<file path="config.mk">
export PLATFORM = ihp-sg13g2
export DESIGN_NAME = fetch_stage
export DESIGN_NICKNAME = d
export VERILOG_FILES = /design/src/rtl/fetch_stage.sv
export SDC_FILE = /design/constraint.sdc
export NUM_CORES = 1
export LEC_CHECK = 0
export BUFFER_PORTS_ARGS = -buffer_cell sg13g2_buf_2
export CORE_ASPECT_RATIO = 1.2
export CORE_MARGIN = 17
export CORE_UTILIZATION = 50
export CTS_BUF_LIST = sg13g2_buf_8
export CTS_CLUSTER_DIAMETER = 200
export DETAILED_ROUTE_END_ITERATION = 10
export HOLD_SLACK_MARGIN = 0.08
export PLACE_DENSITY_LB_ADDON = 0.15
export SLEW_MARGIN = 5
export SYNTH_ARGS = -nofsm -noshare
export SYNTH_HDL_FRONTEND = slang
export SYNTH_SLANG_ARGS = --single-unit
</file>
<file path="constraint.sdc">
create_clock -name clk -period 1.4 [get_ports clk]
set_input_delay 0.28 -clock clk [delete_from_list [all_inputs] [get_ports clk]]
set_output_delay 0.28 -clock clk [all_outputs]
set_load 0.005 [all_outputs]
</file>
<file path="src/rtl/fetch_stage.sv">
// Fetch stage: owns the fetch PC, issues one imem request at a time
// and presents pc/instruction/valid/exception beats to the F/D registers.
module fetch_stage #(
  parameter int                   WORD_SIZE = 32,
  parameter logic [WORD_SIZE-1:0] RESET_PC  = 32'h0000_1000
) (
  input  logic                 clk,
  input  logic                 reset,
  input  logic                 stall,
  input  logic                 redirect,
  input  logic [WORD_SIZE-1:0] redirect_pc,
  output logic                 imem_req_valid,
  output logic [WORD_SIZE-1:0] imem_req_addr,
  input  logic                 imem_req_ready,
  input  logic                 imem_resp_valid,
  input  logic [WORD_SIZE-1:0] imem_resp_data,
  output logic [WORD_SIZE-1:0] pc,
  output logic [WORD_SIZE-1:0] instruction,
  output logic                 valid,
  output logic                 exception
);

  localparam logic [1:0] S_REQ  = 2'd0;
  localparam logic [1:0] S_WAIT = 2'd1;
  localparam logic [1:0] S_OUT  = 2'd2;
  localparam logic [1:0] S_HALT = 2'd3;

  logic [1:0]           state_q, state_d;
  logic [WORD_SIZE-1:0] fetch_pc_q, fetch_pc_d;
  logic [WORD_SIZE-1:0] out_pc_q, out_pc_d;
  logic [WORD_SIZE-1:0] out_instr_q, out_instr_d;
  logic                 out_exc_q, out_exc_d;
  logic                 valid_q, valid_d;
  logic                 kill_q, kill_d;
  logic                 misaligned;

  assign misaligned = |redirect_pc[1:0];

  assign imem_req_valid = (state_q == S_REQ) && !redirect;
  assign imem_req_addr  = fetch_pc_q;

  assign pc          = out_pc_q;
  assign instruction = out_instr_q;
  assign valid       = valid_q;
  assign exception   = out_exc_q;

  always_comb begin
    state_d     = state_q;
    fetch_pc_d  = fetch_pc_q;
    out_pc_d    = out_pc_q;
    out_instr_d = out_instr_q;
    out_exc_d   = out_exc_q;
    valid_d     = valid_q;
    kill_d      = kill_q;
    if (redirect) begin
      if (misaligned) begin
        out_pc_d    = redirect_pc;
        out_instr_d = '0;
        out_exc_d   = 1'b1;
        valid_d     = 1'b1;
        kill_d      = 1'b0;
        state_d     = S_OUT;
      end else begin
        fetch_pc_d = redirect_pc;
        valid_d    = 1'b0;
        out_exc_d  = 1'b0;
        // An in-flight response must be swallowed once it arrives.
        if (state_q == S_WAIT && !imem_resp_valid) begin
          kill_d  = 1'b1;
          state_d = S_WAIT;
        end else begin
          kill_d  = 1'b0;
          state_d = S_REQ;
        end
      end
    end else begin
      unique case (state_q)
        S_REQ: begin
          if (imem_req_ready) state_d = S_WAIT;
        end
        S_WAIT: begin
          if (imem_resp_valid) begin
            if (kill_q) begin
              kill_d  = 1'b0;
              state_d = S_REQ;
            end else begin
              out_pc_d    = fetch_pc_q;
              out_instr_d = imem_resp_data;
              out_exc_d   = 1'b0;
              valid_d     = 1'b1;
              fetch_pc_d  = fetch_pc_q + WORD_SIZE'(4);
              state_d     = S_OUT;
            end
          end
        end
        S_OUT: begin
          if (!stall) begin
            valid_d   = 1'b0;
            out_exc_d = 1'b0;
            state_d   = out_exc_q ? S_HALT : S_REQ;
          end
        end
        default: begin
          state_d = S_HALT;
        end
      endcase
    end
  end

  always_ff @(posedge clk) begin
    if (reset) begin
      state_q     <= S_REQ;
      fetch_pc_q  <= RESET_PC;
      out_pc_q    <= '0;
      out_instr_q <= '0;
      out_exc_q   <= 1'b0;
      valid_q     <= 1'b0;
      kill_q      <= 1'b0;
    end else begin
      state_q     <= state_d;
      fetch_pc_q  <= fetch_pc_d;
      out_pc_q    <= out_pc_d;
      out_instr_q <= out_instr_d;
      out_exc_q   <= out_exc_d;
      valid_q     <= valid_d;
      kill_q      <= kill_d;
    end
  end

endmodule

</file>
---- After elaboration in Yosys (flattened, before gate mapping) ----
Cells that the tools add are included.
W data, S select, Z words.
operators by class
  add/sub/neg operators ................... 1
  equality and inequality tests ........... 9
  multiplexer cells ....................... 39
  reduce and logical (&&, ||, !) cells .... 14
operator list
  operator                 count
  $mux W32                 15
  $add A32 B3 Y32 const B  1
  $mux W1                  14
  $mux W2                  7
  $ne A3 B3 Y1 const B     4
  $reduce_and A4 Y1        3
  $pmux W2 S3              1
  $ne A2 B2 Y1 const B     2
  $pmux W1 S2              2
  $reduce_bool A2 Y1       2
  $reduce_and A3 Y1        1
  $reduce_bool A3 Y1       1
  $eq A2 B1 Y1 const B     1
  $eq A2 B2 Y1 const B     1
  $logic_and A1 B1 Y1      2
  $logic_not A1 Y1         2
  $logic_not A2 Y1         1
  $ne A2 B1 Y1 const B     1
  $reduce_and A2 Y1        1
  $reduce_or A2 Y1         1
storage, ports and cells
  register bits ........................... 101
  bits of input ports ..................... 70
  output and inout bits ................... 99
  word-level logic and storage cells ...... 70

---- Logic depth before layout (Yosys ltp) ----
Gate-level depths: netlist of run 1.
  word-level depth ........................ 5
  mapped depth ............................ 9
  mapped depth without buffers ............ 5

---- Worst setup path after synthesis of run 1 ----
No wires, ideal clock.
  kind .................................... register -> register
  start ................................... reg fetch_pc_q[4] (netlist: imem_req_addr[4])
  end ..................................... reg fetch_pc_q[28] (netlist: imem_req_addr[28])
  setup time .............................. 0.119 ns
  arrival time ............................ 1.125 ns
  data required time ...................... 1.281 ns
  setup slack ............................. 0.156 ns
  stages on the path, launching flop included .. 9
  buffers on the path ..................... 3
  clock period less this slack ............ 1.244 ns
  path through ............................ dfrbpq_1 > buf_8 > and4_1 > buf_8 > nand4_1 > buf_4 > nor3_2 > mux2_1 > a21o_1
between the ends
  longest elaborated chain between the ends .. 5
RTL lines
  item                    RTL line  text
  start, declared         29        logic [WORD_SIZE-1:0] fetch_pc_q, fetch_pc_d;
  start signal, assigned  121       fetch_pc_q <= fetch_pc_d;
  $add A32 B3 Y32         91        fetch_pc_d = fetch_pc_q + WORD_SIZE'(4);
  $mux W32                83        if (kill_q) begin
  $mux W32                82        if (imem_resp_valid) begin
  $mux W32                77        unique case (state_q)
  $mux W32                55        if (redirect) begin
Every way passes these cells. The select of a mux whose other input is x is not followed.
A chain may end at the register's enable or synchronous reset.

---- Worst setup path after layout of run 1 ----
  start ................................... reg fetch_pc_q[11] (netlist: imem_req_addr[11])
  end ..................................... reg fetch_pc_q[15] (netlist: imem_req_addr[15])
Same word-level chain as after synthesis.

==> impl_metrics.csv, run 1 <==
group,metric,value,unit
global_routing,antenna_found_initial,0,
critical_path,cp_max_fo,6,
detailed_routing,vias_per_cell,5.811,
finish,num_antenna_cells,0,
critical_path,r2r_setup_slack,0.08,ns
sta,finalSetupViolations,0,
detailed_routing,wl_metal4,1399,µm
pwr,p_per_area,477.3,mW/mm²
critical_path,startpoint_type,"flop",
worst_hold_path,hp-class,"in -> reg",
job,cap_violations,0,
finish,fillCellCount,1093,
detailed_routing,wl_per_cell,24.87,µm
detailed_routing,vias,6061,
detailed_routing,wl_metal3,11420,µm
critical_path,critPathRequiredTime,1.49,ns
critical_path,critical_path_arrival,1.41,ns
finish,syn_to_final_growth,29.85,%
floorplan,die_h,192.8,µm
synthesis,yosys_warnings,1,
finish,instances_no_fill,1043,
pwr,swShare,18.35,%
floorplan,nWellTaps,0,
worst_hold_path,hold_depth,3,
sta,hold_viol,0,
global_routing,grt_max_degree,17,
critical_path,path_class,"reg -> reg",
placed_design,dp_cells,1007,
critical_path,ff2ff_path_depth,5,
pwr,pwr-share-clk,25.1,%
critical_path,crit_family,"simple AND/OR/NAND/NOR gates",
floorplan,num_rows,41,
placed_design,place_area,0.01308,mm²
floorplan,die_w,166.3,µm
clock_tree,cts_root_buf,"buf_8",
pwr,p_total,0.006509,W
pwr,cellLeakagePower,490.2,nW
pwr,power.switching,0.001194,W
sta,max_slew.worst_pin.slew,0.2696,ns
global_routing,grt_usage,10.84,%
clock_tree,cts_hold_buf,0,
finish,drive_gt1_share,21.86,%
detailed_routing,metal2_length,13120,µm
detailed_routing,remaining_drc_errors,0,
placed_design,place_congestion,0.5857,
synthesis,ys_ff_latch,101,
critical_path,worst_r2r_endpoint,"imem_req_addr[15]$_SDFFE_PP0P_",
finish,multi_input_comb_area,0.004736,mm²
finish,fin_area,0.01364,mm²
detailed_routing,drt_pass1_iterations,5,
pwr,internal-power,0.005314,W
critical_path,cp_num_buf_inv,0,
worst_hold_path,min_from,"imem_resp_data[0]",
global_routing,grt_overflow,0,
sta,slew_headroom,89.25,%
critical_path,endpoint_kind,"flop",
sta,min_period,1.321,ns
finish,post-route-util,66.66,%
global_routing,grt_pass1_vias,6091,
clock_tree,numCtsBuffers,17,
sta,fin_crit_sh,94.37,%
detailed_routing,ant_nets,0,
synthesis,syn_avg_cell_area,15.22,µm²
sta,finalWorstSetupSlack,0.07887,ns
critical_path,critPathSlowestCell,"nand4_1",
pwr,pwr-share-seq,63.4,%
global_routing,grt_pass1_wl,39880,µm
synthesis,netlist_area,0.01050,mm²
synthesis,synth.yosys.seq_area_share,47.12,%
clock_tree,htreeDepth,4,
run_status,status,"complete, but fails checks",
floorplan,start_util,51.33,%
placed_design,hpwl,21270,µm
pwr,ir_drop,0.004024,V
detailed_routing,drt_iter0_markers,313,
synthesis,synth.distinct_cells,34,
clock_tree,clk_path_buf_depth,2,
sta,rsz0062_at_grt,"false",
finish,nNetsFinal,1104,
sta,finalMaxSlewViolations,0,
sta,fanout_violations,1,
synthesis,syn_inst,690,
critical_path,slowest_delay,0.29,ns
clock_tree,clkTransAtPathRegs,0.03,ns
critical_path,reg2reg_from,"imem_req_addr[11]$_SDFFE_PP0P_",
placed_design,dp_slack,-0.07691,ns
floorplan,coreArea,0.02046,mm²
placed_design,port_buffers,168,
pwr,p_comb_share,11.6,%
floorplan,die-area,0.03206,mm²
critical_path,path_cells,"nand4_1, nor3_2, nand3_1, mux2_1, a221oi_1",
sta,max_freq,756.9,MHz
floorplan,pin_count,169,
run_status,violations,"max-fanout violations",
clock_tree,clk_latency,0.23,ns
finish,seqCellArea,0.004950,mm²
worst_hold_path,holdPathEnd,"instruction[0]$_SDFFE_PP0P_",
clock_tree,cts_sinks,101,
clock_tree,cts_tree,"done",
sta,skew,0.004386,ns
detailed_routing,routed_wl,25940,µm
==> per-stage QoR <==
stage                     hold WS [ns]  TNS (ns)
after global placement          0.2774  -0.01035
after floorplan                 0.2727         0
final                           0.2325         0
after CTS                       0.2153         0
after detailed placement        0.2850   -0.5733
after global routing            0.2080         0
==> cells in the final DEF (no fill, tap or decap), types with 7 or more instances in the layout <==
cell	netlist	layout
a221oi_1	8	8
nor2_1	78	78
mux2_1	17	17
nor3_1	65	65
a21oi_1	59	59
nand4_1	15	15
buf_4	9	8
inv_1	17	28
nand3_1	53	53
a22oi_1	7	7
buf_8	6	26
buf_1	36	97
dfrbpq_1	101	100
tiehi	1	101
and3_1	13	13
o21ai_1	49	49
buf_2	17	180
nand2_1	71	71
and2_1	13	13
a21o_1	7	7
nor2b_1	8	8
==> layout make-up <==
class | instances | share of cell area [%]
Inverter | 17 | 0.6786
Clock inverter | 11 | 0.4391
Clock buffer | 17 | 2.940
Sequential cell | 101 | 36.30
Multi-Input combinational cell | 502 | 34.73
Timing Repair Buffer | 294 | 19.54
Tie cell | 101 | 5.375
==> synthesized netlist by cell type, drive strengths merged <==
master	count	area share, %
dfrbpq	101	47
or4	2	0.28
or3	3	0.36
nor2	81	5.7
a22oi	7	0.72
and2	13	1.1
inv	17	0.88
mux2	17	2.9
nand4	15	1.6
nor4	7	0.83
or2	6	0.52
buf	69	7.0
tiehi	1	0.069
and3	13	1.6
a221oi	8	1.1
nand3	53	4.6
nor3	68	6.1
a21o	7	0.85
nand2	72	5.0
a21oi	59	5.1
nor2b	9	0.81
o21ai	49	4.2
and4	8	1.1
nand2b	5	0.48
==> sequential cells by signal (all words and copies together) (netlist names) <==
signal         flops
pc                32
instruction       32
valid              1
kill_q             1
state_q            2
imem_req_addr     32
exception          1
==> kinds of logic (layout without fill, tap and decap cells) <==
| logic type | after synthesis | in the layout | share of synthesized area (%) |
|---|---|---|---|
| other | 1 | 101 | 0.06911 |
| multiplexers | 17 | 17 | 2.937 |
| flip-flops | 101 | 101 | 47.12 |
| AO/OA/AOI/OAI | 130 | 130 | 12.01 |
| AND/OR/NAND/NOR | 355 | 355 | 30.01 |
| buffers and inverters | 86 | 339 | 7.861 |
==> worst register-to-register path, delay by kind of cell (launching register included) <==
family / cells / stage delay, ns
multiplexers: 1 / 0.15
AO/OA/AOI/OAI: 1 / 0.15
flip-flops: 1 / 0.24
AND/OR/NAND/NOR: 3 / 0.64
==> how the worst max path moves through the flow <==
stage	slack [ns]	endpoint	startpoint	cells past startpoint
floorplan	0.16	imem_req_addr[28]$_SDFFE_PP0P_	imem_req_addr[4]$_SDFFE_PP0P_	8
CTS	0.008	imem_req_addr[28]$_SDFFE_PP0P_	imem_req_addr[2]$_SDFFE_PP0P_	6
global placement	-0.01	imem_req_addr[28]$_SDFFE_PP0P_	imem_resp_valid	8
finish	0.08	imem_req_addr[15]$_SDFFE_PP0P_	imem_req_addr[11]$_SDFFE_PP0P_	5
detailed placement	-0.08	instruction[25]$_SDFFE_PP0P_	imem_resp_valid	8
global route	0.004	pc[25]$_SDFFE_PP0P_	state_q[0]$_SDFFE_PP0P_	6
==> power groups by stage <==
stage               Combinational, W  Sequential, W  Clock, W
finish                      0.000753        0.00412   0.00163
global route                0.000830        0.00413   0.00178
CTS                         0.000746        0.00412   0.00168
detailed placement          0.000740        0.00416         0
global placement            0.000721        0.00416         0
floorplan                   0.000414        0.00415         0
==> repair_timing <==
action	4_1_cts	5_1_grt
pin swaps	1	2
setup buffers	2	6
resized for setup	0	6
setup endpoints to repair	1	25
==> metal layers <==
| metal | part of all wire, % | track usage (%) |
|---|---|---|
| Metal5 | 0 | 0 |
| Metal4 | 5.4 | 0.3646 |
| Metal3 | 44 | 16.60 |
| Metal2 | 51 | 28.00 |
Note: power is estimated with default switching activity, not from simulation.
==> run 2, diff against run 1 <==
ABC_AREA = 1   (was not set)
==> run 2 against run 1 <==
  * The run ends with max-fanout violations, negative setup slack unresolved
  * Global-route usage shrank 0.25 points
  * Largest cell class unchanged
  * Count of clock-buffer cells in the layout unchanged
  * Cell count up 0.48%
  * Critical path type unchanged
==> impl_metrics.csv, run 2 <==
group,metric,value,unit
synthesis,synthMuxAreaShare,0.1898,%
critical_path,crit_family,"simple AND/OR/NAND/NOR gates",
finish,num_antenna_cells,0,
synthesis,synth_common_cells,"114 x a21oi_1, 101 x dfrbpq_1, 89 x nand2_1, 76 x inv_1, 70 x o21ai_1",
floorplan,coreArea,0.01854,mm²
sta,finalMaxSlewViolations,0,
synthesis,ys_ff_latch,101,
floorplan,die-area,0.02971,mm²
pwr,internal-power,0.005422,W
detailed_routing,ant_nets,0,
synthesis,netlist.area_leader.share,51.77,%
sta,max_slew.worst_pin.slew,0.2186,ns
critical_path,worstSetupStartpoint,"imem_req_addr[4]$_SDFFE_PP0P_",
finish,most-common-layout-cells,"190 x buf_2, 113 x a21oi_1, 101 x tiehi, 101 x buf_1, 97 x dfrbpq_1",
clock_tree,cts_hold_buf,0,
sta,min_period,1.566,ns
floorplan,nWellTaps,0,
synthesis,synth.distinct_cells,26,
floorplan,start_util,51.56,%
clock_tree,cts_root_buf,"buf_8",
global_routing,grt_pass1_vias,5759,
clock_tree,cts_sinks,101,
global_routing,grt_pass1_wl,36960,µm
clock_tree,clk_path_buf_depth,2,
critical_path,critical_path_arrival,1.67,ns
detailed_routing,remaining_drc_errors,0,
run_status,status,"complete, but fails checks",
detailed_routing,vias,5595,
critical_path,cp_num_buf_inv,2,
placed_design,dp_cells,1000,
synthesis,synth-simple-area-share,19.69,%
detailed_routing,wl_metal3,9842,µm
detailed_routing,vias_per_cell,5.339,
pwr,p_per_area,505.8,mW/mm²
global_routing,grt_usage,10.59,%
sta,max_freq,638.4,MHz
critical_path,slowest_delay,0.20,ns
sta,finalWorstSetupSlack,-0.1665,ns
global_routing,antenna_found_initial,0,
synthesis,syn_avg_cell_area,14.59,µm²
clock_tree,cts_tree,"done",
finish,drive_gt1_share,24.71,%
finish,fillCellCount,929,
run_status,violations,"max-fanout violations, negative setup slack",
synthesis,yosys_warnings,1,
detailed_routing,drt_pass1_iterations,4,
placed_design,place_area,0.01254,mm²
detailed_routing,wl_per_cell,22.35,µm
finish,syn_to_final_growth,39.05,%
pwr,power.switching,0.001299,W
detailed_routing,routed_wl,23420,µm
placed_design,place_congestion,0.5283,
worst_hold_path,holdPathEnd,"imem_req_addr[0]$_SDFFE_PP0P_",
finish,nNetsFinal,1105,
sta,fin_hold_ws,0.2030,ns
critical_path,path_class,"reg -> reg",
synthesis,synth_top_cell_by_area,"dfrbpq_1",
finish,instances_no_fill,1048,
clock_tree,clk_latency,0.23,ns
clock_tree,clkTransAtPathRegs,0.04,ns
sta,slew_headroom,91.28,%
synthesis,syn_inst,655,
synthesis,synth-main-ff-cell,"dfrbpq_1",
pwr,p_total,0.006722,W
critical_path,ff2ff_path_depth,12,
sta,fanout_violations,1,
job,cap_violations,0,
worst_hold_path,hold_depth,2,
finish,layout_commonest_cell,"buf_2",
critical_path,r2r_setup_slack,-0.17,ns
sta,skew,0.007648,ns
sta,fin_crit_sh,111.9,%
pwr,swShare,19.33,%
synthesis,netlist_area,0.009558,mm²
critical_path,endpoint_kind,"flop",
synthesis,yosys-top-cells-area,"dfrbpq_1 52%, a21oi_1 11%, nand2_1 6.8%",
global_routing,grt_max_degree,17,
worst_hold_path,hp-class,"in -> reg",
placed_design,hpwl,18890,µm
detailed_routing,metal2_length,12590,µm
pwr,ir_drop,0.009287,V
critical_path,worst_r2r_endpoint,"imem_req_addr[31]$_SDFFE_PP0P_",
floorplan,die_h,185.5,µm
synthesis,synth.yosys.seq_area_share,51.77,%
synthesis,synth-compound-area-share,19.95,%
synthesis,yosysMostFrequentCell,"a21oi_1",
sta,finalSetupViolations,12,
critical_path,critPathRequiredTime,1.51,ns
critical_path,reg2reg_from,"imem_req_addr[4]$_SDFFE_PP0P_",
worst_hold_path,min_from,"reset",
pwr,pwr-share-seq,62.8,%
sta,hold_viol,0,
critical_path,startpoint_type,"flop",
pwr,p_comb_share,12.5,%
critical_path,path_cells,"nand2_2, nor3_2, nand4_1, nor3_2, nand3_1, nor2_2, nand4_1, buf_2, nor3_2, buf_1, nand4_1, a21oi_1",
critical_path,cp_max_fo,3,
pwr,cellLeakagePower,400.7,nW
critical_path,critPathSlowestCell,"dfrbpq_2",
floorplan,num_rows,39,
sta,rsz0062_at_grt,"true",
placed_design,port_buffers,168,
finish,fin_area,0.01329,mm²
clock_tree,numCtsBuffers,17,
synthesis,synthXorXnorAreaFrac,0,%
detailed_routing,drt_iter0_markers,391,
detailed_routing,wl_metal4,989,µm
synthesis,synth_comb_area_leader,"compound AO/OA/AOI/OAI gates",
floorplan,die_w,160.2,µm
floorplan,pin_count,169,
clock_tree,htreeDepth,4,
global_routing,grt_overflow,0,
pwr,pwr-share-clk,24.8,%
==> run 2: cell count changes after synthesis, sizes merged, moves of 7 or more <==
cell   change
a21oi     +55
and2      -13
inv       +64
and3      -13
nand4      -7
buf       -25
nor3      -48
mux2      -16
nor2      -40
nand2     +18
and4       -8
o21ai     +21
==> run 2: worst register-to-register path: stages, from the launching register on <==
cell      delay (ns)
dfrbpq_2        0.20
nand2_2         0.06
nor3_2          0.09
nand4_1         0.17
nor3_2          0.14
nand3_1         0.13
nor2_2          0.08
nand4_1         0.09
buf_2           0.12
nor3_2          0.12
buf_1           0.10
nand4_1         0.09
a21oi_1         0.08
==> run 2: worst max path at each step <==
stage	slack, ns	to	cells past startpoint
floorplan	-0.20	imem_req_addr[29]$_SDFFE_PP0P_	12
global placement	-0.09	imem_req_addr[31]$_SDFFE_PP0P_	9
detailed placement	-0.13	imem_req_addr[26]$_SDFFE_PP0P_	9
CTS	-0.13	imem_req_addr[29]$_SDFFE_PP0P_	13
global route	-0.33	imem_req_addr[29]$_SDFFE_PP0P_	13
finish	-0.17	imem_req_addr[31]$_SDFFE_PP0P_	12
==> run 2: power groups by stage <==
stage	Clock [W]	Combinational [W]	Sequential, W
floorplan	0	0.000375	0.00425
global placement	0	0.000788	0.00425
detailed placement	0	0.000808	0.00426
CTS	0.00170	0.000819	0.00422
global route	0.00181	0.000938	0.00423
finish	0.00167	0.000838	0.00422
==> run 2: what timing repair did <==
item / in CTS / in global routing
resized for setup: 11 / 22
cloned: 0 / 0
pin swaps: 8 / 17
setup buffers: 14 / 9
setup endpoints to repair: 10 / 74
hold endpoints to repair: 0 / 0
==> run 2: cell families after synthesis <==
logic type | Yosys count
flip-flops | 101
buffers and inverters | 125
multiplexers | 1
AND/OR/NAND/NOR | 226
AO/OA/AOI/OAI | 201
other | 1
==> run 2: metrics by stage <==
step / util [%] / setup TNS (ns) / setup WS [ns]
after global routing: 71.69 / -3.446 / -0.3304
final: 71.69 / -1.337 / -0.1665
after CTS: 71.03 / -0.6538 / -0.1287
after detailed placement: 67.65 / -0.7553 / -0.1343
after floorplan: - / -0.8866 / -0.2017
after global placement: 67.65 / -0.3392 / -0.09377
==> run 2: routing by layer <==
metal   part of all wire, %  up-vias  track usage, %
Metal4                  4.2        0          0.5897
Metal2                   54     2443           27.02
Metal5                    0        -               0
Metal3                   42      184           16.20
Metal1                    -     2968               -
==> run 2: layout make-up <==
cell class	count	area (µm²)	share of cell area, %
multi-input cells	428	3899	29.34
clock inverters	15	81.65	0.6143
flip-flops and latches	101	4955	37.28
tie cells	101	733.0	5.515
inverters	81	469.9	3.536
repair buffers	305	2751	20.70
clock buffers	17	401.0	3.017
==> run 3, diff against run 2 <==
CORE_UTILIZATION = 31   (was 50)
==> run 3 against run 2 <==
  * The run still ends with max-fanout violations, negative setup slack unresolved
  * Count of clock-buffer cells in the layout unchanged
  * Combinational power grew 1%
  * Global-route usage shrank 3.1 points
  * Sequential power hardly changed
  * Critical path depth rose by 1
  * Final area rose by 0.96%
  * Utilization down 27 points
  * Clock power hardly changed
  * Register-to-register slack about the same
  * Flip-flop and latch count stayed put
  * Critical path type unchanged
  * Largest power group unchanged
==> impl_metrics.csv, run 3 (same netlist as run 2, synthesis figures left out) <==
group,metric,value,unit
clock_tree,cts_tree,"done",
detailed_routing,ant_nets,0,
sta,tns,-0.9121,ns
floorplan,nWellTaps,0,
placed_design,hpwl,20030,µm
global_routing,grt-busiest-layer,"Metal2",
critical_path,reg2reg_from,"imem_req_addr[3]$_SDFFE_PP0P_",
worst_hold_path,hp-class,"in -> reg",
critical_path,r2r_setup_slack,-0.16,ns
global_routing,antenna_found_initial,0,
critical_path,startpoint_type,"flop",
critical_path,worst_r2r_endpoint,"imem_req_addr[29]$_SDFFE_PP0P_",
clock_tree,clk_latency,0.24,ns
pwr,cellLeakagePower,1089,nW
clock_tree,htreeDepth,4,
finish,layout_commonest_cell,"buf_2",
finish,drive_gt1_share,25.07,%
floorplan,die_w,194.3,µm
detailed_routing,wl_per_cell,23.35,µm
floorplan,num_rows,50,
worst_hold_path,hold_depth,3,
pwr,power.switching,0.001329,W
global_routing,grt_overflow,0,
finish,instances_no_fill,1065,
clock_tree,clk_path_buf_depth,2,
critical_path,critPathRequiredTime,1.53,ns
detailed_routing,remaining_drc_errors,0,
job,cap_violations,0,
sta,fin_crit_sh,111.5,%
sta,skew,0.01057,ns
run_status,violations,"max-fanout violations, negative setup slack",
worst_hold_path,min_from,"imem_resp_data[21]",
sta,rsz0062_at_grt,"true",
global_routing,grt_pass1_wl,37740,µm
sta,min_period,1.561,ns
finish,nNetsFinal,1122,
run_status,status,"complete, but fails checks",
detailed_routing,drt_iter0_markers,223,
floorplan,pin_count,169,
finish,num_antenna_cells,0,
sta,finalSetupViolations,11,
global_routing,grt.metal3_usage,12.41,%
floorplan,die_h,226.4,µm
finish,syn_to_final_growth,40.38,%
global_routing,metal4_usage,0,%
clock_tree,clkTransAtPathRegs,0.04,ns
clock_tree,cts_root_buf,"buf_8",
worst_hold_path,holdPathEnd,"instruction[21]$_SDFFE_PP0P_",
critical_path,endpoint_kind,"flop",
detailed_routing,drt_pass1_iterations,4,
clock_tree,cts_sinks,101,
pwr,p_per_area,503.8,mW/mm²
pwr,p_comb_share,12.6,%
sta,finalMaxSlewViolations,0,
floorplan,coreArea,0.03021,mm²
sta,max_slew.worst_pin.slew,0.1937,ns
global_routing,use_metal2,18.12,%
pwr,swShare,19.66,%
detailed_routing,vias,5429,
placed_design,place_congestion,0.5262,
critical_path,critical_path_arrival,1.69,ns
sta,max_freq,640.8,MHz
sta,slew_headroom,92.27,%
pwr,pwr-share-clk,25.2,%
pwr,ir_drop,0.007468,V
critical_path,path_class,"reg -> reg",
global_routing,grt_pass1_vias,5678,
finish,most-common-layout-cells,"196 x buf_2, 113 x buf_1, 112 x a21oi_1",
sta,hold_viol,0,
floorplan,die-area,0.04398,mm²
global_routing,grt_usage,7.510,%
pwr,internal-power,0.005429,W
global_routing,grt_max_degree,17,
critical_path,ff2ff_path_depth,13,
sta,finalWorstSetupSlack,-0.1606,ns
pwr,pwr-share-seq,62.3,%
clock_tree,numCtsBuffers,17,
critical_path,cp_max_fo,3,
placed_design,dp_cells,1017,
placed_design,port_buffers,168,
detailed_routing,routed_wl,24870,µm
detailed_routing,vias_per_cell,5.098,
sta,fanout_violations,1,
floorplan,start_util,31.64,%
[run 3: cell count changes in the layout (fill, tap and decap cells not counted), moves of 2 or more]
cell / previous run / this run
nand2_1: 85 / 83
buf_2: 190 / 196
buf_1: 101 / 113
nand2_2: 5 / 7
[run 3: power by group through the flow]
stage / clock [W] / sequential, W / combinational (W)
CTS: 0.00177 / 0.00421 / 0.000845
global placement: 0 / 0.00425 / 0.000840
floorplan: 0 / 0.00425 / 0.000375
detailed placement: 0 / 0.00425 / 0.000836
global route: 0.00187 / 0.00422 / 0.000957
finish: 0.00170 / 0.00421 / 0.000848
[run 3: critical path, stage by stage, from the launching register on]
cell,delay [ns]
dfrbpq_2,0.20
inv_4,0.03
nor3_2,0.11
nand4_1,0.15
nor3_2,0.12
nand3_1,0.14
nor2_2,0.08
nand4_1,0.11
buf_2,0.12
nor3_2,0.13
inv_2,0.07
o21ai_1,0.09
nor2_1,0.06
nor2_2,0.04
[run 3: how the worst max path moves through the flow]
stage,startpoint,to,slack (ns),cells past startpoint
floorplan,imem_req_addr[3]$_SDFFE_PP0P_,imem_req_addr[29]$_SDFFE_PP0P_,-0.20,12
global placement,imem_req_addr[3]$_SDFFE_PP0P_,imem_req_addr[31]$_SDFFE_PP0P_,-0.15,9
detailed placement,imem_req_addr[3]$_SDFFE_PP0P_,imem_req_addr[31]$_SDFFE_PP0P_,-0.23,9
CTS,imem_req_addr[4]$_SDFFE_PP0P_,imem_req_addr[29]$_SDFFE_PP0P_,-0.18,13
global route,imem_req_addr[3]$_SDFFE_PP0P_,imem_req_addr[31]$_SDFFE_PP0P_,-0.34,11
finish,imem_req_addr[3]$_SDFFE_PP0P_,imem_req_addr[29]$_SDFFE_PP0P_,-0.16,13
[run 3: stage by stage]
step | cell area [µm²] | setup WS, ns | total power, W | utilization [%] | hold WS (ns)
global route | 13420 | -0.3423 | 0.007053 | 44.41 | 0.1777
detailed placement | 12670 | -0.2278 | 0.005087 | 41.93 | 0.2816
global placement | 12670 | -0.1453 | 0.005090 | 41.93 | 0.2791
CTS | 13270 | -0.1770 | 0.006822 | 43.92 | 0.2005
finish | 13420 | -0.1606 | 0.006759 | 44.41 | 0.2204
floorplan | 10290 | -0.2017 | 0.004627 | - | 0.2729
[run 3: area by class of cell]
class	instances	area, µm²
Clock buffer	17	401.0
Clock inverter	15	81.65
Fill cell	2001	16790
Inverter	81	466.3
Multi-Input combinational cell	428	3912
Sequential cell	101	4955
Tie cell	101	733.0
Timing Repair Buffer	322	2869
[run 3: layer usage]
| layer | vias up | routed length (µm) |
|---|---|---|
| Metal5 | - | 0 |
| Metal4 | 0 | 448 |
| Metal3 | 72 | 11330 |
| Metal2 | 2361 | 13090 |
| Metal1 | 2996 | - |
[run 3: timing repair]
| action | in CTS | in global routing |
|---|---|---|
| setup buffers | 9 | 11 |
| resized for setup | 11 | 24 |
| endpoints found under the setup margin | 28 | 77 |
| pin swaps | 9 | 15 |
| hold buffers | 0 | 0 |
